## config.mk

```make
export PLATFORM = asap7
export DESIGN_NAME = if_pc_gen
export DESIGN_NICKNAME = d
export VERILOG_FILES = /design/src/rtl/if_pkg.sv /design/src/rtl/if_skid_buf.sv /design/src/rtl/if_pc_gen.sv
export SDC_FILE = /design/constraint.sdc
export NUM_CORES = 1
export LEC_CHECK = 0
export ABC_CLOCK_PERIOD_IN_PS = 265
export BUFFER_PORTS_ARGS = -buffer_cell BUFx2_ASAP7_75t_R
export CORE_MARGIN = 1
export CORE_UTILIZATION = 58
export CORNER = BC
export CTS_BUF_LIST = BUFx4_ASAP7_75t_R
export DETAILED_ROUTE_END_ITERATION = 10
export PLACE_DENSITY_LB_ADDON = 0.08
export SLEW_MARGIN = 20
export SYNTH_ARGS = -nofsm -noshare
export SYNTH_HDL_FRONTEND = slang
export SYNTH_SLANG_ARGS = --single-unit
```

## constraint.sdc

```tcl
# times in ps, capacitances in fF
create_clock -name clk_i -period 265 [get_ports clk_i]
set_input_delay 26.5 -clock clk_i [delete_from_list [all_inputs] [get_ports clk_i]]
set_output_delay 26.5 -clock clk_i [all_outputs]
set_load 5 [all_outputs]
```

## src/rtl/if_pkg.sv

```systemverilog
// if_pkg: shared constants and FSM state type for the instruction-fetch front end
package if_pkg;
   localparam logic [31:0] NOP_INST = 32'h0000_0013;
   localparam logic [31:0] PC_INC = 32'd4;
   typedef enum logic [1:0] {IDLE = 2'd0, REQ = 2'd1, WAIT = 2'd2, DRAIN = 2'd3} if_state_e;
endpackage

```

## src/rtl/if_skid_buf.sv

```systemverilog
// if_skid_buf: one-entry {pc,inst} holding buffer for a response that IF/ID cannot take yet
//   clk_i/rst_i       clock, synchronous active-low reset
//   load_i            capture pc_i/inst_i and mark full
//   drain_i           entry handed to the output, mark empty
//   flush_i           discard the entry (redirect), wins over load/drain
//   full_o/pc_o/inst_o  buffer status and contents
module if_skid_buf #(
   parameter int XLEN = 32
) (
   input  logic            clk_i,
   input  logic            rst_i,
   input  logic            load_i,
   input  logic            drain_i,
   input  logic            flush_i,
   input  logic [XLEN-1:0] pc_i,
   input  logic [XLEN-1:0] inst_i,
   output logic            full_o,
   output logic [XLEN-1:0] pc_o,
   output logic [XLEN-1:0] inst_o
);
   logic            full_q;
   logic [XLEN-1:0] pc_q, inst_q;
   always_ff @(posedge clk_i) begin
      if (!rst_i || flush_i) full_q <= 1'b0;
      else if (load_i) full_q <= 1'b1;
      else if (drain_i) full_q <= 1'b0;
      if (load_i) begin
         pc_q   <= pc_i;
         inst_q <= inst_i;
      end
   end
   assign full_o = full_q;
   assign pc_o   = pc_q;
   assign inst_o = inst_q;
endmodule

```

## src/rtl/if_pc_gen.sv

```systemverilog
// if_pc_gen: fetch PC generator with single-outstanding imem handshake feeding IF/ID
//   clk_i/rst_i               clock, synchronous active-low reset
//   stall_i                   IF/ID holding, current output not consumed
//   redirect_i/redirect_pc_i  taken branch/jump target from EX (one-cycle pulse)
//   imem_req_o/imem_addr_o    fetch request and word-aligned address
//   imem_gnt_i/imem_rvalid_i/imem_rdata_i  memory accept and response
//   pc_o/inst_o/valid_o       fetched instruction towards IF/ID
//   misalign_o                present only with IF_PC_MISALIGN_CHK_EN: sticky misaligned-target flag
module if_pc_gen
   import if_pkg::*;
#(
   parameter int              XLEN     = 32,
   parameter logic [XLEN-1:0] RESET_PC = '0
) (
   input  logic            clk_i,
   input  logic            rst_i,
   input  logic            stall_i,
   input  logic            redirect_i,
   input  logic [XLEN-1:0] redirect_pc_i,
   output logic            imem_req_o,
   output logic [XLEN-1:0] imem_addr_o,
   input  logic            imem_gnt_i,
   input  logic            imem_rvalid_i,
   input  logic [XLEN-1:0] imem_rdata_i,
   output logic [XLEN-1:0] pc_o,
   output logic [XLEN-1:0] inst_o,
`ifdef IF_PC_MISALIGN_CHK_EN
   output logic            misalign_o,
`endif
   output logic            valid_o
);
   if_state_e       state_q;
   logic [XLEN-1:0] fetch_pc_q, pc_q, inst_q, skid_pc, skid_inst;
   logic            kill_q, valid_q, skid_full, free, take, pop, redir_kill;
   assign free = !valid_q || !stall_i;
   // response accepted into the pipeline (output slot or skid)
   assign take = state_q == WAIT && imem_rvalid_i && !kill_q && !redirect_i;
   assign pop = state_q == DRAIN && skid_full && free && !redirect_i;
   // a granted request whose response is still to come must be discarded after a redirect
   assign redir_kill = (state_q == REQ && imem_gnt_i) || (state_q == WAIT && !imem_rvalid_i);
   if_skid_buf #(.XLEN(XLEN)) u_skid (
      .clk_i(clk_i), .rst_i(rst_i), .load_i(take && !free), .drain_i(pop), .flush_i(redirect_i),
      .pc_i(fetch_pc_q), .inst_i(imem_rdata_i), .full_o(skid_full), .pc_o(skid_pc), .inst_o(skid_inst)
   );
`ifdef IF_PC_MISALIGN_CHK_EN
   logic misalign_q;
   assign misalign_o = misalign_q;
`endif
   always_ff @(posedge clk_i) begin
      if (!rst_i) begin
         state_q    <= IDLE;
         fetch_pc_q <= RESET_PC;
         kill_q     <= 1'b0;
         pc_q       <= '0;
         inst_q     <= XLEN'(NOP_INST);
         valid_q    <= 1'b0;
`ifdef IF_PC_MISALIGN_CHK_EN
         misalign_q <= 1'b0;
`endif
      end else if (redirect_i) begin
         fetch_pc_q <= redirect_pc_i & ~XLEN'(3);
         valid_q    <= 1'b0;
         inst_q     <= XLEN'(NOP_INST);
         kill_q     <= redir_kill;
         state_q    <= redir_kill ? WAIT : REQ;
`ifdef IF_PC_MISALIGN_CHK_EN
         misalign_q <= |redirect_pc_i[1:0];
         if (|redirect_pc_i[1:0]) begin
            state_q <= IDLE;
            kill_q  <= 1'b0;
         end
`endif
      end else begin
         if (valid_q && !stall_i) begin
            valid_q <= 1'b0;
            inst_q  <= XLEN'(NOP_INST);
         end
         if ((take && free) || pop) begin
            pc_q    <= take ? fetch_pc_q : skid_pc;
            inst_q  <= take ? imem_rdata_i : skid_inst;
            valid_q <= 1'b1;
         end
         if (take) fetch_pc_q <= fetch_pc_q + XLEN'(PC_INC);
         case (state_q)
`ifdef IF_PC_MISALIGN_CHK_EN
            IDLE:    state_q <= misalign_q ? IDLE : REQ;
`else
            IDLE:    state_q <= REQ;
`endif
            REQ:     state_q <= imem_gnt_i ? WAIT : REQ;
            WAIT: begin
               if (imem_rvalid_i) begin
                  kill_q  <= 1'b0;
                  state_q <= (kill_q || free) ? REQ : DRAIN;
               end
            end
            DRAIN:   state_q <= pop ? REQ : DRAIN;
            default: state_q <= IDLE;
         endcase
      end
   end
   assign imem_req_o  = state_q == REQ;
   assign imem_addr_o = fetch_pc_q;
   assign pc_o        = pc_q;
   assign inst_o      = inst_q;
   assign valid_o     = valid_q;
endmodule
```

## asap7_excerpts/config.mk

```make
# Some lines of asap7/config.mk
# The design's config.mk overrides what is set with ?=.
export DONT_USE_CELLS          = *x1p*_ASAP7* *xp*_ASAP7*
export DONT_USE_CELLS          += SDF* ICG*
export IO_PLACER_H             ?= M4
export IO_PLACER_V             ?= M5
export MIN_ROUTING_LAYER       ?= M2
export MIN_CLK_ROUTING_LAYER   ?= M4
export MAX_ROUTING_LAYER       ?= M7
```

## asap7_excerpts/tech.lef

```lef
# Some lines of asap7/lef/asap7_tech_1x_201209.lef
LAYER M1
  TYPE ROUTING ;
  DIRECTION VERTICAL ;
  PITCH 0.036 ;
  WIDTH 0.018 ;
END M1
LAYER M2
  TYPE ROUTING ;
  DIRECTION HORIZONTAL ;
  WIDTH 0.018 ;
  PITCH 0.045 0.036 ;
END M2
LAYER M3
  TYPE ROUTING ;
  DIRECTION VERTICAL ;
  PITCH 0.036 ;
  WIDTH 0.018 ;
END M3
LAYER M4
  TYPE ROUTING ;
  DIRECTION HORIZONTAL ;
  PITCH 0.048 ;
  WIDTH 0.024 ;
END M4
LAYER M5
  TYPE ROUTING ;
  DIRECTION VERTICAL ;
  PITCH 0.048 ;
  WIDTH 0.024 ;
END M5
LAYER M6
  TYPE ROUTING ;
  DIRECTION HORIZONTAL ;
  PITCH 0.064 ;
  WIDTH 0.032 ;
END M6
LAYER M7
  TYPE ROUTING ;
  DIRECTION VERTICAL ;
  PITCH 0.064 ;
  WIDTH 0.032 ;
  TYPE ROUTING ;
  DIRECTION VERTICAL ;
END M7
# Some lines of asap7/lef/asap7sc7p5t_28_R_1x_220121a.lef
SITE asap7sc7p5t
  CLASS CORE ;
  SIZE 0.054 BY 0.270 ;
END asap7sc7p5t
```

## asap7_excerpts/setRC.tcl

```tcl
# Some lines of asap7/setRC.tcl
# Resistance in kohm and capacitance in fF, per um of wire. Final timing uses extracted values instead.
set_layer_rc -layer M2 -resistance 4.62311E-02 -capacitance 1.84542E-01
set_layer_rc -layer M3 -resistance 3.63251E-02 -capacitance 1.53955E-01
set_layer_rc -layer M4 -resistance 2.03083E-02 -capacitance 1.89434E-01
set_layer_rc -layer M5 -resistance 1.93005E-02 -capacitance 1.71593E-01
set_layer_rc -layer M6 -resistance 1.18619E-02 -capacitance 1.76146E-01
set_layer_rc -layer M7 -resistance 1.25311E-02 -capacitance 1.47030E-01
set_wire_rc -signal -resistance 3.23151E-02 -capacitance 1.73323E-01
set_wire_rc -clock -resistance 5.13971E-02 -capacitance 1.44549E-01
```

## asap7_excerpts/cells.lib

```liberty
/* Excerpt of the cell library that the flow read, with its values unchanged. Cells: for some kinds
   of gate, the type with the most total area after synthesis (run 1). It also covers part of the
   worst setup path after synthesis (run 1). Some of that path's arcs have their delay table, in
   full. Further tables are examples, with their first few index points only. Units and nominal
   conditions, the same in each file, are given once. Everything else is left out. */
/* asap7/lib/NLDM/asap7sc7p5t_AO_RVT_FF_nldm_211120.lib.gz */
library (asap7sc7p5t_AO_RVT_FF_nldm_211120) {
  delay_model : table_lookup;
  capacitive_load_unit (1,ff);
  leakage_power_unit : "1pW";
  time_unit : "1ps";
  voltage_unit : "1V";
  nom_temperature : 0;
  nom_voltage : 0.77;
  operating_conditions (PVT_0P77V_0C) {
    process : 1;
    temperature : 0;
    voltage : 0.77;
  }
  cell (AO21x1_ASAP7_75t_R) {
    area : 0.08748;
    leakage_power () {
      value : 82.0151;
    }
    pin (Y) {
      direction : output;
      function : "(A1 * A2) + (B)";
      max_capacitance : 46.08;
    }
    pin (A1) {
      direction : input;
      capacitance : 0.620008;
    }
    pin (A2) {
      direction : input;
      capacitance : 0.634173;
    }
    pin (B) {
      direction : input;
      capacitance : 0.634463;
    }
  }
}
/* asap7/lib/NLDM/asap7sc7p5t_INVBUF_RVT_FF_nldm_220122.lib.gz */
library (asap7sc7p5t_INVBUF_RVT_FF_nldm_211120) {
  lu_table_template (delay_template_7x7_x1) {
    variable_1 : input_net_transition;
    variable_2 : total_output_net_capacitance;
  }
  cell (BUFx6f_ASAP7_75t_R) {
    area : 0.1458;
    pin (Y) {
      direction : output;
      function : "A";
      max_capacitance : 184.32;
      timing () {
        related_pin : "A";
        timing_sense : positive_unate;
        timing_type : combinational;
        cell_fall (delay_template_7x7_x1) {
          index_1 ("5, 10, 20, 40, 80, 160, 320");
          index_2 ("2.88, 5.76, 11.52, 23.04, 46.08, 92.16, 184.32");
          values ( \
            "11.6621, 13.293, 16.0337, 20.8956, 30.1405, 48.369, 84.7359", \
            "13.3651, 14.9841, 17.745, 22.5971, 31.841, 50.0699, 86.4332", \
            "16.4406, 18.0847, 20.795, 25.6444, 34.9128, 53.1437, 89.5148", \
            "20.8547, 22.59, 25.426, 30.38, 39.6808, 57.9089, 94.2168", \
            "27.0463, 28.9333, 31.9833, 37.1106, 46.4456, 64.7215, 101.006", \
            "35.7222, 37.8226, 41.1084, 46.4533, 55.8543, 74.0139, 110.301", \
            "48.2373, 50.5824, 54.2681, 60.1279, 69.7688, 87.9994, 124.265" \
          );
        }
      }
    }
    pin (A) {
      direction : input;
      capacitance : 1.33316;
    }
  }
}
/* asap7/lib/NLDM/asap7sc7p5t_OA_RVT_FF_nldm_211120.lib.gz */
library (asap7sc7p5t_OA_RVT_FF_nldm_211120) {
  cell (OA21x2_ASAP7_75t_R) {
    area : 0.10206;
    leakage_power () {
      value : 118.393;
    }
    pin (Y) {
      direction : output;
      function : "(A1 * B) + (A2 * B)";
      max_capacitance : 92.16;
    }
    pin (A1) {
      direction : input;
      capacitance : 0.618357;
    }
    pin (A2) {
      direction : input;
      capacitance : 0.64849;
    }
    pin (B) {
      direction : input;
      capacitance : 0.636321;
    }
  }
}
/* asap7/lib/NLDM/asap7sc7p5t_SIMPLE_RVT_FF_nldm_211120.lib.gz */
library (asap7sc7p5t_SIMPLE_RVT_FF_nldm_250407) {
  lu_table_template (delay_template_7x7) {
    variable_1 : input_net_transition;
    variable_2 : total_output_net_capacitance;
  }
  cell (NAND2x1_ASAP7_75t_R) {
    area : 0.08748;
    pin (Y) {
      direction : output;
      function : "(!A) + (!B)";
      max_capacitance : 46.08;
      timing () {
        related_pin : "B";
        timing_sense : negative_unate;
        timing_type : combinational;
        cell_rise (delay_template_7x7) {
          index_1 ("5, 10, 20, 40, 80, 160, 320");
          index_2 ("0.72, 1.44, 2.88, 5.76, 11.52, 23.04, 46.08");
          values ( \
            "6.22961, 8.31209, 12.2772, 19.9626, 35.14, 65.3641, 125.764", \
            "7.80387, 9.91639, 13.8902, 21.6295, 36.8554, 67.1283, 127.512", \
            "10.0462, 12.84, 17.2648, 25.0184, 40.2995, 70.6058, 131.058", \
            "13.3297, 16.99, 22.7989, 31.8865, 47.2529, 77.6117, 138.115", \
            "18.2496, 23.0692, 30.6842, 42.7136, 61.0688, 91.7357, 152.261", \
            "25.8527, 32.0535, 42.1948, 58.0262, 82.2779, 119.461, 180.477", \
            "38.1517, 46.3585, 59.5284, 80.5217, 112.785, 161.697, 236.168" \
          );
        }
      }
    }
    pin (A) {
      direction : input;
      capacitance : 1.07898;
    }
    pin (B) {
      direction : input;
      capacitance : 1.08055;
    }
  }
  cell (NOR2x1_ASAP7_75t_R) {
    area : 0.08748;
    cell_leakage_power : 45.8729;
    leakage_power () {
      value : 45.8729;
    }
    pin (Y) {
      direction : output;
      function : "(!A * !B)";
      max_capacitance : 46.08;
    }
    pin (A) {
      direction : input;
      capacitance : 1.08944;
    }
    pin (B) {
      direction : input;
      capacitance : 1.10419;
    }
  }
  cell (OR5x1_ASAP7_75t_R) {
    area : 0.11664;
    pin (Y) {
      direction : output;
      function : "(A) + (B) + (C) + (D) + (E)";
      max_capacitance : 46.08;
      timing () {
        related_pin : "C";
        timing_sense : positive_unate;
        timing_type : combinational;
        cell_fall (delay_template_7x7) {
          index_1 ("5, 10, 20, 40, 80, 160, 320");
          index_2 ("0.72, 1.44, 2.88, 5.76, 11.52, 23.04, 46.08");
          values ( \
            "29.7342, 32.9143, 38.0693, 46.563, 61.2939, 88.5743, 141.993", \
            "30.6795, 33.8577, 39.0094, 47.5047, 62.2355, 89.54, 142.947", \
            "32.4741, 35.6496, 40.7989, 49.2955, 64.0319, 91.3211, 144.733", \
            "35.7405, 38.9704, 44.1566, 52.6885, 67.4474, 94.7496, 148.139", \
            "40.6715, 43.9765, 49.3429, 58.0988, 73.124, 100.549, 154.001", \
            "48.8954, 52.3934, 57.9426, 66.8773, 82.0493, 109.69, 163.447", \
            "62.9215, 66.7393, 72.7266, 82.1166, 97.534, 125.382, 179.063" \
          );
        }
      }
    }
    pin (A) {
      direction : input;
      capacitance : 0.56734;
    }
    pin (B) {
      direction : input;
      capacitance : 0.522478;
    }
    pin (C) {
      direction : input;
      capacitance : 0.520474;
    }
    pin (D) {
      direction : input;
      capacitance : 0.52088;
    }
    pin (E) {
      direction : input;
      capacitance : 0.561649;
    }
  }
}
/* asap7/lib/NLDM/asap7sc7p5t_SEQ_RVT_FF_nldm_220123.lib */
library (asap7sc7p5t_SEQ_RVT_FF_nldm_220123) {
  power_lut_template (passive_power_template_7x1) {
    variable_1 : input_transition_time;
  }
  cell (DFFHQNx1_ASAP7_75t_R) {
    area : 0.2916;
    leakage_power () {
      value : 150.698;
    }
    pin (QN) {
      direction : output;
      function : "IQN";
      max_capacitance : 46.08;
    }
    pin (CLK) {
      direction : input;
      capacitance : 0.52201;
      internal_power () {
        when : "(!D * !QN)";
        fall_power (passive_power_template_7x1) {
          index_1 ("5, 10, 20");
          values ( \
            "0.729938, 0.724046, 0.718802" \
          );
        }
      }
    }
    pin (D) {
      direction : input;
      capacitance : 0.62135;
    }
    ff (IQN,IQNN) {
      clocked_on : "CLK";
      next_state : "!D";
    }
  }
}
```

==> The excerpt's cells in the synthesized netlist (run 1) <==
{ "synth_cells_by_type": {"columns": ["cell", "count", "total_area_um2"], "rows": [
  ["DFFHQNx1", 159, 46.364],
  ["AO21x1", 93, 8.136],
  ["NOR2x1", 71, 6.211],
  ["OA21x2", 49, 5.001],
  ["NAND2x1", 34, 2.974],
  ["BUFx6f", 6, 0.875],
  ["OR5x1", 5, 0.583],
  ["other types (32)", 417, 40.022],
  ["total", 834, 110.166]
]} }

==> Cell delays on the worst setup path before layout (run 1) <==
No wires, ideal clock.
{ "synth_path_start": {"path_type": "register to register", "launch_clock_arrival_ps": 0.0} }
{ "synth_arcs": {"columns": ["cell", "pins", "edge_in_out", "input_transition_ps", "output_load_fF", "cell_delay_ps"], "rows": [
  ["DFFHQNx1", "CLK->QN", "rise->fall", 0.0, 1.33, 33.7],
  ["BUFx6f", "A->Y", "fall->fall", 16.7, 5.28, 16.8],
  ["OR4x2", "B->Y", "fall->fall", 8.1, 3.59, 35.0],
  ["OR3x1", "A->Y", "fall->fall", 17.9, 1.33, 23.6],
  ["BUFx6f", "A->Y", "fall->fall", 11.6, 7.38, 16.3],
  ["BUFx6f", "A->Y", "fall->fall", 9.7, 9.88, 16.9],
  ["OR5x1", "C->Y", "fall->fall", 11.8, 1.08, 32.6],
  ["NAND2x1", "B->Y", "fall->rise", 13.6, 0.65, 8.4],
  ["OA21x2", "A2->Y", "rise->rise", 10.5, 0.62, 15.3]
]} }
{ "synth_capture": {"arrival_time_ps": 198.6, "t_required_ps": 249.9, "setup_slack_ps": 51.4} }

==> results of run 1 <==
worst reg2reg max path: cells and delay by family (launching register included):
kind,cells,stage delay [ps]
compound gates,2,29
buf+inv,1,36
flops,1,49
simple gates,3,113
power by group through the flow:
stage | sequential [uW] | clock (uW) | combinational, uW
after floorplan | 971 | 0 | 131
after global placement | 976 | 0 | 180
after detailed placement | 977 | 0 | 182
after CTS | 940 | 567 | 214
after global routing | 941 | 590 | 224
final | 940 | 561 | 215
cells in the final DEF (no fill, tap or decap), types with 4 or more instances in the layout:
master    synthesis  routed
NOR2x1           71      71
OR3x1            22      22
OA211x2          35      35
AND3x1           18      18
AOI211x1         29      29
OR4x1             7       7
AO32x1           13      13
BUFx2            47     262
AOI21x1          16      16
AO22x1           12      12
XNOR2x2           4       4
INVx1           102     102
NAND2x1          34      33
OA21x2           49      49
OAI22x1          29      29
TIELOx1           1       4
OR3x2             4       4
BUFx3            17      26
BUFx4             0      17
BUFx6f            6       5
AO21x1           93      93
AND2x2           20      20
OR4x2             4       4
OR2x2            10      10
DFFHQNx1        159     159
OAI21x1           9       9
OR5x1             5       5
flip-flops by register name, indices dropped and copies added, names as in the netlist:
register,count
u_skid.inst_o,32
pc_o,30
state_q,2
kill_q,1
valid_o,1
inst_o,32
imem_addr_o,30
u_skid.full_o,1
u_skid.pc_o,30
logic make-up (layout without fill, tap and decap cells):
family / after synthesis / count (layout) / share of synthesized area (%)
AND/OR/NAND/NOR: 200 / 200 / 16.5
XOR/XNOR: 6 / 6 / 0.900
buffers and inverters: 172 / 427 / 9.30
flip-flops: 159 / 159 / 42.1
other: 1 / 4 / 0.0397
AO/OA/AOI/OAI: 296 / 296 / 31.2
final timing paths:
path                                  end  slack (ps)  depth (start not counted)
max          imem_addr_o[17]$_SDFFE_PN0P_          26                          6
min               state_q[0]$_SDFFE_PN0P_           3                          4
max reg2reg  imem_addr_o[17]$_SDFFE_PN0P_          26                          6
min reg2reg        inst_o[2]$_SDFFE_PP0P_          35                          1
layout make-up:
| cell class | count | area [um2] | share of cell area [%] |
|---|---|---|---|
| multi-input combinational | 502 | 53.6 | 40.2 |
| tap | 100 | 2.92 | 2.19 |
| tie | 4 | 0.175 | 0.131 |
| clock buffer | 17 | 1.74 | 1.30 |
| sequential | 159 | 46.4 | 34.8 |
| timing repair buffer | 293 | 22.1 | 16.6 |
| clock inverter | 15 | 1.84 | 1.38 |
| inverter | 102 | 4.46 | 3.35 |
repair_timing:
item | CTS | global route
hold endpoints to repair | 97 | 2
hold buffers | 99 | 2
resized for setup | 0 | 0
routing by layer:
layer | vias up | global-route usage (%) | share of wire (%)
M1 | 3349 | - | -
M7 | - | 0 | 0
M5 | 0 | 3.26 | 3.9
M6 | 0 | 0 | 0
M2 | 4522 | 27.2 | 35
M4 | 112 | 3.36 | 12
M3 | 604 | 24.6 | 49
metrics by stage:
step | util (%) | total power (uW) | cells | cell area (um2) | worst slack (ps)
3_5_place_dp | 66.0 | 1160 | 1059 | 122 | 28.5
3_3_place_gp | 66.0 | 1160 | 1059 | 122 | 30.0
4_1_cts | 71.8 | 1720 | 1190 | 133 | 26.0
6_report | 71.9 | 1720 | 1192 | 133 | 25.8
5_1_grt | 71.9 | 1750 | 1192 | 133 | 19.2
2_1_floorplan | - | 1100 | 837 | 110 | 51.4
==> impl_metrics.ini, run 1 <==
[sta]
period_needed_ps = 239
rsz0062_at_grt = no
post-route-period-util_pct = 90.3
whs_ps = 3.49
slew_violations = 0
setup_tns_ps = 0
worst_pin_slew_ps = 98.1
fmax_mhz = 4180
clock_skew_ps = 3.96
finalHoldViolations = 0
setup_viol = 0
max-slew-margin-rel_pct = 69.3

[detailed_routing]
wl_m4_um = 292
m3_length_um = 1200
wirelength_um = 2440
wl_per_cell_um = 2.05
m2_length_um = 856
drt-pass1-iter-count = 4
route.detailed.drc = 0
route.vias.total = 8587
drt_iter0_drc = 209
ant_nets = 0
viasPerCell = 7.20

[floorplan]
fp-row-count = 50
die_w_um = 15.8
die-area_um2 = 249
ios = 168
die_h_um = 15.8
core_um2 = 185
start_util_pct = 59.5

[global_route]
grt_overflow_total = 0
gr-usage-all-layers_pct = 12.0
grt_max_degree = 48
grt_first_pass_wirelength_um = 3890
grt_pass1_vias = 8210

[synth]
synth.top_cells.by_area = DFFHQNx1 (42%), AO21x1 (7.4%), NOR2x1 (5.6%)
synth_most_common_cell = DFFHQNx1
synthesis.area_um2 = 110
synth-async-reset-ratio_pct = 0
syn_avg_cell_area_um2 = 0.132
ys_types = 39
synth_top_flop_cell = DFFHQNx1
yosysTopAreaCell = DFFHQNx1
yosysWarnings = 1
synth_cells = 834
yosys-top-cells-count = DFFHQNx1 (159), INVx1 (102), AO21x1 (93)
synth_top_area_share_pct = 42.1
synth-seq-cells = 159
yosysSeqAreaShare_pct = 42.1

[cts]
cts_setup_buffers = 0
cts_tree = done
max-clock-path-buffers = 2
clkLatencyLatePin_ps = 57
clk_transition_reported_paths_ps = 20
cts.sinks = 159
ctsRootBufferMaster = BUFx4
cts_inserted_buffers = 17
cts_max_level = 4

[worst_setup_path]
rr_startpoint = imem_addr_o[2]$_SDFFE_PN0P_
worstSetupPathType = flop to flop
path_buf_inv = 1
crit_top_cell = OR3x1
crit_chain = OR4x2, OR3x1, BUFx3, OA21x2, OR3x1, AOI21x1
critPathLaunch = imem_addr_o[2]$_SDFFE_PN0P_
critPathRequiredTime_ps = 308
critPathLaunchType = flop
cp.arrival_ps = 282
end_kind = flop
path_delay_family = simple AND/OR/NAND/NOR gates
slowest_delay_ps = 50
critPathMaxFanout = 14
critPathSlowestCell = OR3x1

[hold_path]
min_path_type = input pin to flop
min-delay-start = imem_gnt_i

[pwr]
p_switching_uw = 506
p_clk_share_pct = 32.7
ir_drop_mv = 4.52
power_frac_seq_pct = 54.7
p_int_uw = 1210
leakage_uw = 0.0831
power.density_nw_per_um2 = 12900
p_comb_share_pct = 12.5
switching_share_pct = 29.5

[final_layout]
diodes = 0
fill_cells = 953
nets = 1149
syn_to_final_growth_pct = 20.9
final_layout_size_suffix_gt1_share_pct = 42.2

[place]
io_buffers = 161
post-dp-hpwl_um = 1680
gp_congestion = 0.570

[outcome]
status = finished, final reports clean

[flow_run]
drv_cap = 0
Note: power is estimated with default switching activity, not from simulation.
==> run 2: changes to the inputs <==
--- a/config.mk
+++ b/config.mk
@@ -5,10 +5,10 @@
 export SDC_FILE = /design/constraint.sdc
 export NUM_CORES = 1
 export LEC_CHECK = 0
-export ABC_CLOCK_PERIOD_IN_PS = 265
+export ABC_CLOCK_PERIOD_IN_PS = 302
 export BUFFER_PORTS_ARGS = -buffer_cell BUFx2_ASAP7_75t_R
 export CORE_MARGIN = 1
-export CORE_UTILIZATION = 58
+export CORE_UTILIZATION = 62
 export CORNER = BC
 export CTS_BUF_LIST = BUFx4_ASAP7_75t_R
 export DETAILED_ROUTE_END_ITERATION = 10
==> constraint.sdc (replaced) <==
# times in ps, capacitances in fF
create_clock -name clk_i -period 302 [get_ports clk_i]
set_input_delay 30.2 -clock clk_i [delete_from_list [all_inputs] [get_ports clk_i]]
set_output_delay 30.2 -clock clk_i [all_outputs]
set_load 5 [all_outputs]
==> run 2 against run 1 <==
Critical path depth is the same. Critical endpoint is now pc_o[7]$_SDFFE_PN0P_. Sequential share of layout area up 0.35 points. Utilization increased by 3.1 points. Register-to-register slack improved by 17 ps.
==> impl_metrics.ini, run 2 (synthesized netlist as in run 1, its figures left out) <==
[outcome]
status = finished, final reports clean

[worst_setup_path]
cp.arrival_ps = 301
rr_startpoint = state_q[0]$_SDFFE_PN0P_
critPathSlowestCell = DFFHQNx1
critPathLaunchType = flop
crit_chain = NAND3x1, AO221x1, INVx1, BUFx3, OA211x2, AOI211x1
slowest_delay_ps = 57
end_kind = flop
critPathMaxFanout = 24
worstSetupPathType = flop to flop
critPathLaunch = state_q[0]$_SDFFE_PN0P_
critPathRequiredTime_ps = 344

[detailed_routing]
wirelength_um = 2390
drt-pass1-iter-count = 3
viasPerCell = 7.22
drt_iter0_drc = 251
route.vias.total = 8521
wl_per_cell_um = 2.02
ant_nets = 0
route.detailed.drc = 0

[pwr]
leakage_uw = 0.0823
ir_drop_mv = 4.04
power.density_nw_per_um2 = 11300

[floorplan]
core_um2 = 176
ios = 168
die-area_um2 = 235
start_util_pct = 62.7
fp-row-count = 49
die_h_um = 15.3
die_w_um = 15.3

[final_layout]
mostFrequentLayoutCells = BUFx2 (259), DFFHQNx1 (159), INVx1 (102)
final_cells = 1181
final_layout_size_suffix_gt1_share_pct = 41.7
diodes = 0
nets = 1140
final_common_cell = BUFx2
syn_to_final_growth_pct = 19.7

[sta]
finalHoldViolations = 0
slew_violations = 0
fmax_mhz = 3860
setup_tns_ps = 0
setup_ws_ps = 43.0
max-slew-margin-rel_pct = 68.9
period_needed_ps = 259
rsz0062_at_grt = no
clock_skew_ps = 4.47
worst_pin_slew_ps = 99.5
post-route-period-util_pct = 85.8
setup_viol = 0

[cts]
cts_setup_buffers = 0
ctsResizeCount = 0
cts_inserted_buffers = 17
cts_max_level = 4
ctsRootBufferMaster = BUFx4
cts.sinks = 159
clk_transition_reported_paths_ps = 20
max-clock-path-buffers = 2
clkLatencyLatePin_ps = 57
ctsHoldBuffers = 87
cts_tree = done

[place]
io_buffers = 161
post-dp-hpwl_um = 1660
gp_congestion = 0.570
place_ws_ps = 54.1
dp_cells = 1051

[global_route]
grt_max_degree = 44
grt_pass1_vias = 8222
grt_first_pass_wirelength_um = 3800
gr-usage-all-layers_pct = 12.5
grt_overflow_total = 0

[hold_path]
min_path_type = input pin to flop
min-delay-start = redirect_pc_i[8]

[flow_run]
drv_cap = 0
[run 2: cell count changes in the layout (fill, tap and decap cells not counted)]
cell / previous run / this run
INVx2: 2 / 4
CKINVDCx6p67: 2 / 0
INVx6: 2 / 1
BUFx2: 262 / 259
BUFx3: 26 / 19
INVx4: 3 / 5
BUFx4: 17 / 18
INVx3: 3 / 1
BUFx6f: 5 / 6
[run 2: cell type report]
| type | count | area, um2 |
|---|---|---|
| multi-input cells | 502 | 53.6 |
| flip-flops and latches | 159 | 46.4 |
| fillers | 853 | 43.9 |
| repair buffers | 284 | 21.4 |
| inverters | 102 | 4.46 |
| well taps | 98 | 2.86 |
| clock buffers | 18 | 1.84 |
| clock inverters | 14 | 1.17 |
| tie cells | 4 | 0.175 |
[run 2: path summary, 6_finish.rpt]
check / to / slack [ps] / depth (start not counted)
setup / recovery: pc_o[7]$_SDFFE_PN0P_ / 43 / 6
hold / removal: imem_addr_o[8]$_SDFFE_PN0P_ / 5 / 3
setup reg to reg: pc_o[7]$_SDFFE_PN0P_ / 43 / 6
hold reg to reg: inst_o[11]$_SDFFE_PP0P_ / 36 / 1
[run 2: per-stage QoR]
step	utilization, %	hold WS (ps)	total power [uW]	cell area [um2]
6_report	75.0	4.51	1480	132
5_1_grt	75.0	0.262	1520	132
2_1_floorplan	-	32.5	967	110
3_5_place_dp	69.2	35.3	1010	122
4_1_cts	74.6	0.00219	1480	131
3_3_place_gp	69.2	35.1	1010	122
[run 2: layer usage]
metal / vias up / GRT usage (%) / routed length [um]
M7: - / 0 / 0
M6: 0 / 0 / 0
M5: 0 / 4.18 / 113
M4: 130 / 4.52 / 299
M3: 614 / 25.9 / 1180
M2: 4448 / 26.6 / 795
M1: 3329 / - / -
[run 2: report_power, final]
| group | internal, uW | switching [uW] |
|---|---|---|
| Clock | 169 | 305 |
| Sequential | 805 | 21.3 |
| Combinational | 85.2 | 99.1 |
| Total | 1060 | 426 |
[run 2: worst max-delay path, delay by kind of cell (launching register included)]
| kind | cells | cell delay (ps) |
|---|---|---|
| AND/OR/NAND/NOR | 1 | 19 |
| flip-flops | 1 | 57 |
| buffers and inverters | 2 | 74 |
| AO/OA/AOI/OAI | 3 | 88 |
==> run 3: changes to the inputs <==
--- a/config.mk
+++ b/config.mk
@@ -13,6 +13,7 @@
 export CTS_BUF_LIST = BUFx4_ASAP7_75t_R
 export DETAILED_ROUTE_END_ITERATION = 10
 export PLACE_DENSITY_LB_ADDON = 0.08
+export REMOVE_ABC_BUFFERS = 1
 export SLEW_MARGIN = 20
 export SYNTH_ARGS = -nofsm -noshare
 export SYNTH_HDL_FRONTEND = slang
==> run 3 against run 2 <==
Total power rose by 2.6%. Utilization grew 1.1 points. Register-to-register slack lost 4 ps. Largest cell class unchanged. Sequential share of layout area down 0.49 points. Combinational power barely moved. Non-clock buffer count increased by 6.
==> impl_metrics.ini, run 3 (synthesized netlist as in run 1, its figures left out) <==
[outcome]
status = finished, final reports clean

[sta]
post-route-period-util_pct = 87.1
max-slew-margin-rel_pct = 60.5
finalHoldViolations = 0
rsz0062_at_grt = no
setup_viol = 0
whs_ps = 4.92
worst_pin_slew_ps = 127
fmax_mhz = 3800
slew_violations = 0
clock_skew_ps = 4.32
period_needed_ps = 263

[hold_path]
min-delay-start = redirect_pc_i[7]
min_path_cells = 3
hold_end = imem_addr_o[7]$_SDFFE_PN0P_
min_path_type = input pin to flop

[global_route]
grt_overflow_total = 0
gr-usage-all-layers_pct = 12.4
grt_first_pass_wirelength_um = 3780
grt_pass1_vias = 8149
grt_max_degree = 71

[floorplan]
ios = 168
die-area_um2 = 235
core_um2 = 176
die_h_um = 15.3
fp-row-count = 49
start_util_pct = 62.7
die_w_um = 15.3

[cts]
cts.sinks = 159
clk_transition_reported_paths_ps = 22
ctsResizeCount = 0
max-clock-path-buffers = 2
clkLatencyLatePin_ps = 57
cts_max_level = 4
cts_setup_buffers = 0
cts_inserted_buffers = 17
ctsHoldBuffers = 101
cts_tree = done
ctsRootBufferMaster = BUFx4

[detailed_routing]
route.vias.total = 8627
route.detailed.drc = 0
m2_length_um = 853
wl_m4_um = 287
wl_per_cell_um = 2.02
drt-pass1-iter-count = 3
ant_nets = 0
wirelength_um = 2400
viasPerCell = 7.27
m3_length_um = 1170
drt_iter0_drc = 242

[worst_setup_path]
rr_startpoint = imem_addr_o[3]$_SDFFE_PN0P_
worstSetupPathType = flop to flop
critPathLaunchType = flop
rr_worst_depth = 6
critPathSlowestCell = OR3x1
path_delay_family = simple AND/OR/NAND/NOR gates
crit_chain = OR4x2, OR3x1, OR4x1, OAI21x1, AO32x1, BUFx2
critPathMaxFanout = 17
path_buf_inv = 1
critPathRequiredTime_ps = 351
regToRegSetupSlack_ps = 39
end_kind = flop
reg2reg_to = imem_addr_o[27]$_SDFFE_PN0P_
cp.arrival_ps = 312
slowest_delay_ps = 58

[final_layout]
final_common_cell = BUFx2
final_layout_size_suffix_gt1_share_pct = 42.1
fill_cells = 867
syn_to_final_growth_pct = 21.4
mostFrequentLayoutCells = BUFx2 (264), DFFHQNx1 (159), INVx1 (102)
final_util_pct = 76.1
nets = 1146
diodes = 0

[pwr]
leakage_uw = 0.0826
ir_drop_mv = 4.24
power.density_nw_per_um2 = 11400

[flow_run]
drv_cap = 0

[place]
gp_congestion = 0.552
io_buffers = 161
post-dp-hpwl_um = 1620
[run 3: worst max-delay path by stage]
stage                                start                      endpoint  slack, ps  depth (start not counted)
4_1_cts        imem_addr_o[3]$_SDFFE_PN0P_  imem_addr_o[30]$_SDFFE_PN0P_         44                          6
2_1_floorplan      state_q[1]$_SDFFE_PN0P_   imem_addr_o[9]$_SDFFE_PN0P_       -145                          5
5_1_grt        imem_addr_o[3]$_SDFFE_PN0P_  imem_addr_o[27]$_SDFFE_PN0P_         34                          6
3_3_place_gp       state_q[1]$_SDFFE_PN0P_        inst_o[1]$_SDFFE_PP1P_         49                          7
3_5_place_dp       state_q[1]$_SDFFE_PN0P_        inst_o[1]$_SDFFE_PP1P_         46                          7
6_report       imem_addr_o[3]$_SDFFE_PN0P_  imem_addr_o[27]$_SDFFE_PN0P_         39                          6
[run 3: power breakdown]
group          total [uW]  internal [uW]  switching [uW]
registers             826            804            21.2
logic                 186           86.1            99.7
clock network         512            175             337
total                1520           1070             458
[run 3: per-layer routing]
layer | track usage, % | vias up | share of wire, %
M1 | - | 3342 | -
M6 | 0 | 0 | 0
M7 | 0 | - | 0
M4 | 3.92 | 104 | 12
M2 | 27.8 | 4573 | 36
M3 | 25.3 | 608 | 49
M5 | 3.59 | 0 | 3.5
[run 3: cell type report]
class	instances	area (um2)	share of cell area (%)
Clock buffer	17	1.74	1.30
Clock inverter	15	2.78	2.08
Inverter	102	4.46	3.34
Multi-Input combinational cell	502	53.6	40.1
Sequential cell	159	46.4	34.7
Tap cell	98	2.86	2.14
Tie cell	4	0.175	0.131
Timing Repair Buffer	290	21.8	16.3
[run 3: worst register-to-register path: stages, from the launching register on]
cell	delay, ps
DFFHQNx1	56
OR4x2	44
OR3x1	58
OR4x1	54
OAI21x1	11
AO32x1	18
BUFx2	13
[run 3: metrics by stage]
stage               setup WS, ps  cell area (um2)  TNS, ps  instances  total power (uW)
floorplan                   -145              105   -10365        767               952
global placement            49.0              122        0       1052              1010
detailed placement          46.5              122        0       1052              1010
CTS                         43.6              134        0       1185              1520
global route                34.0              134        0       1187              1560
finish                      39.1              134        0       1187              1520
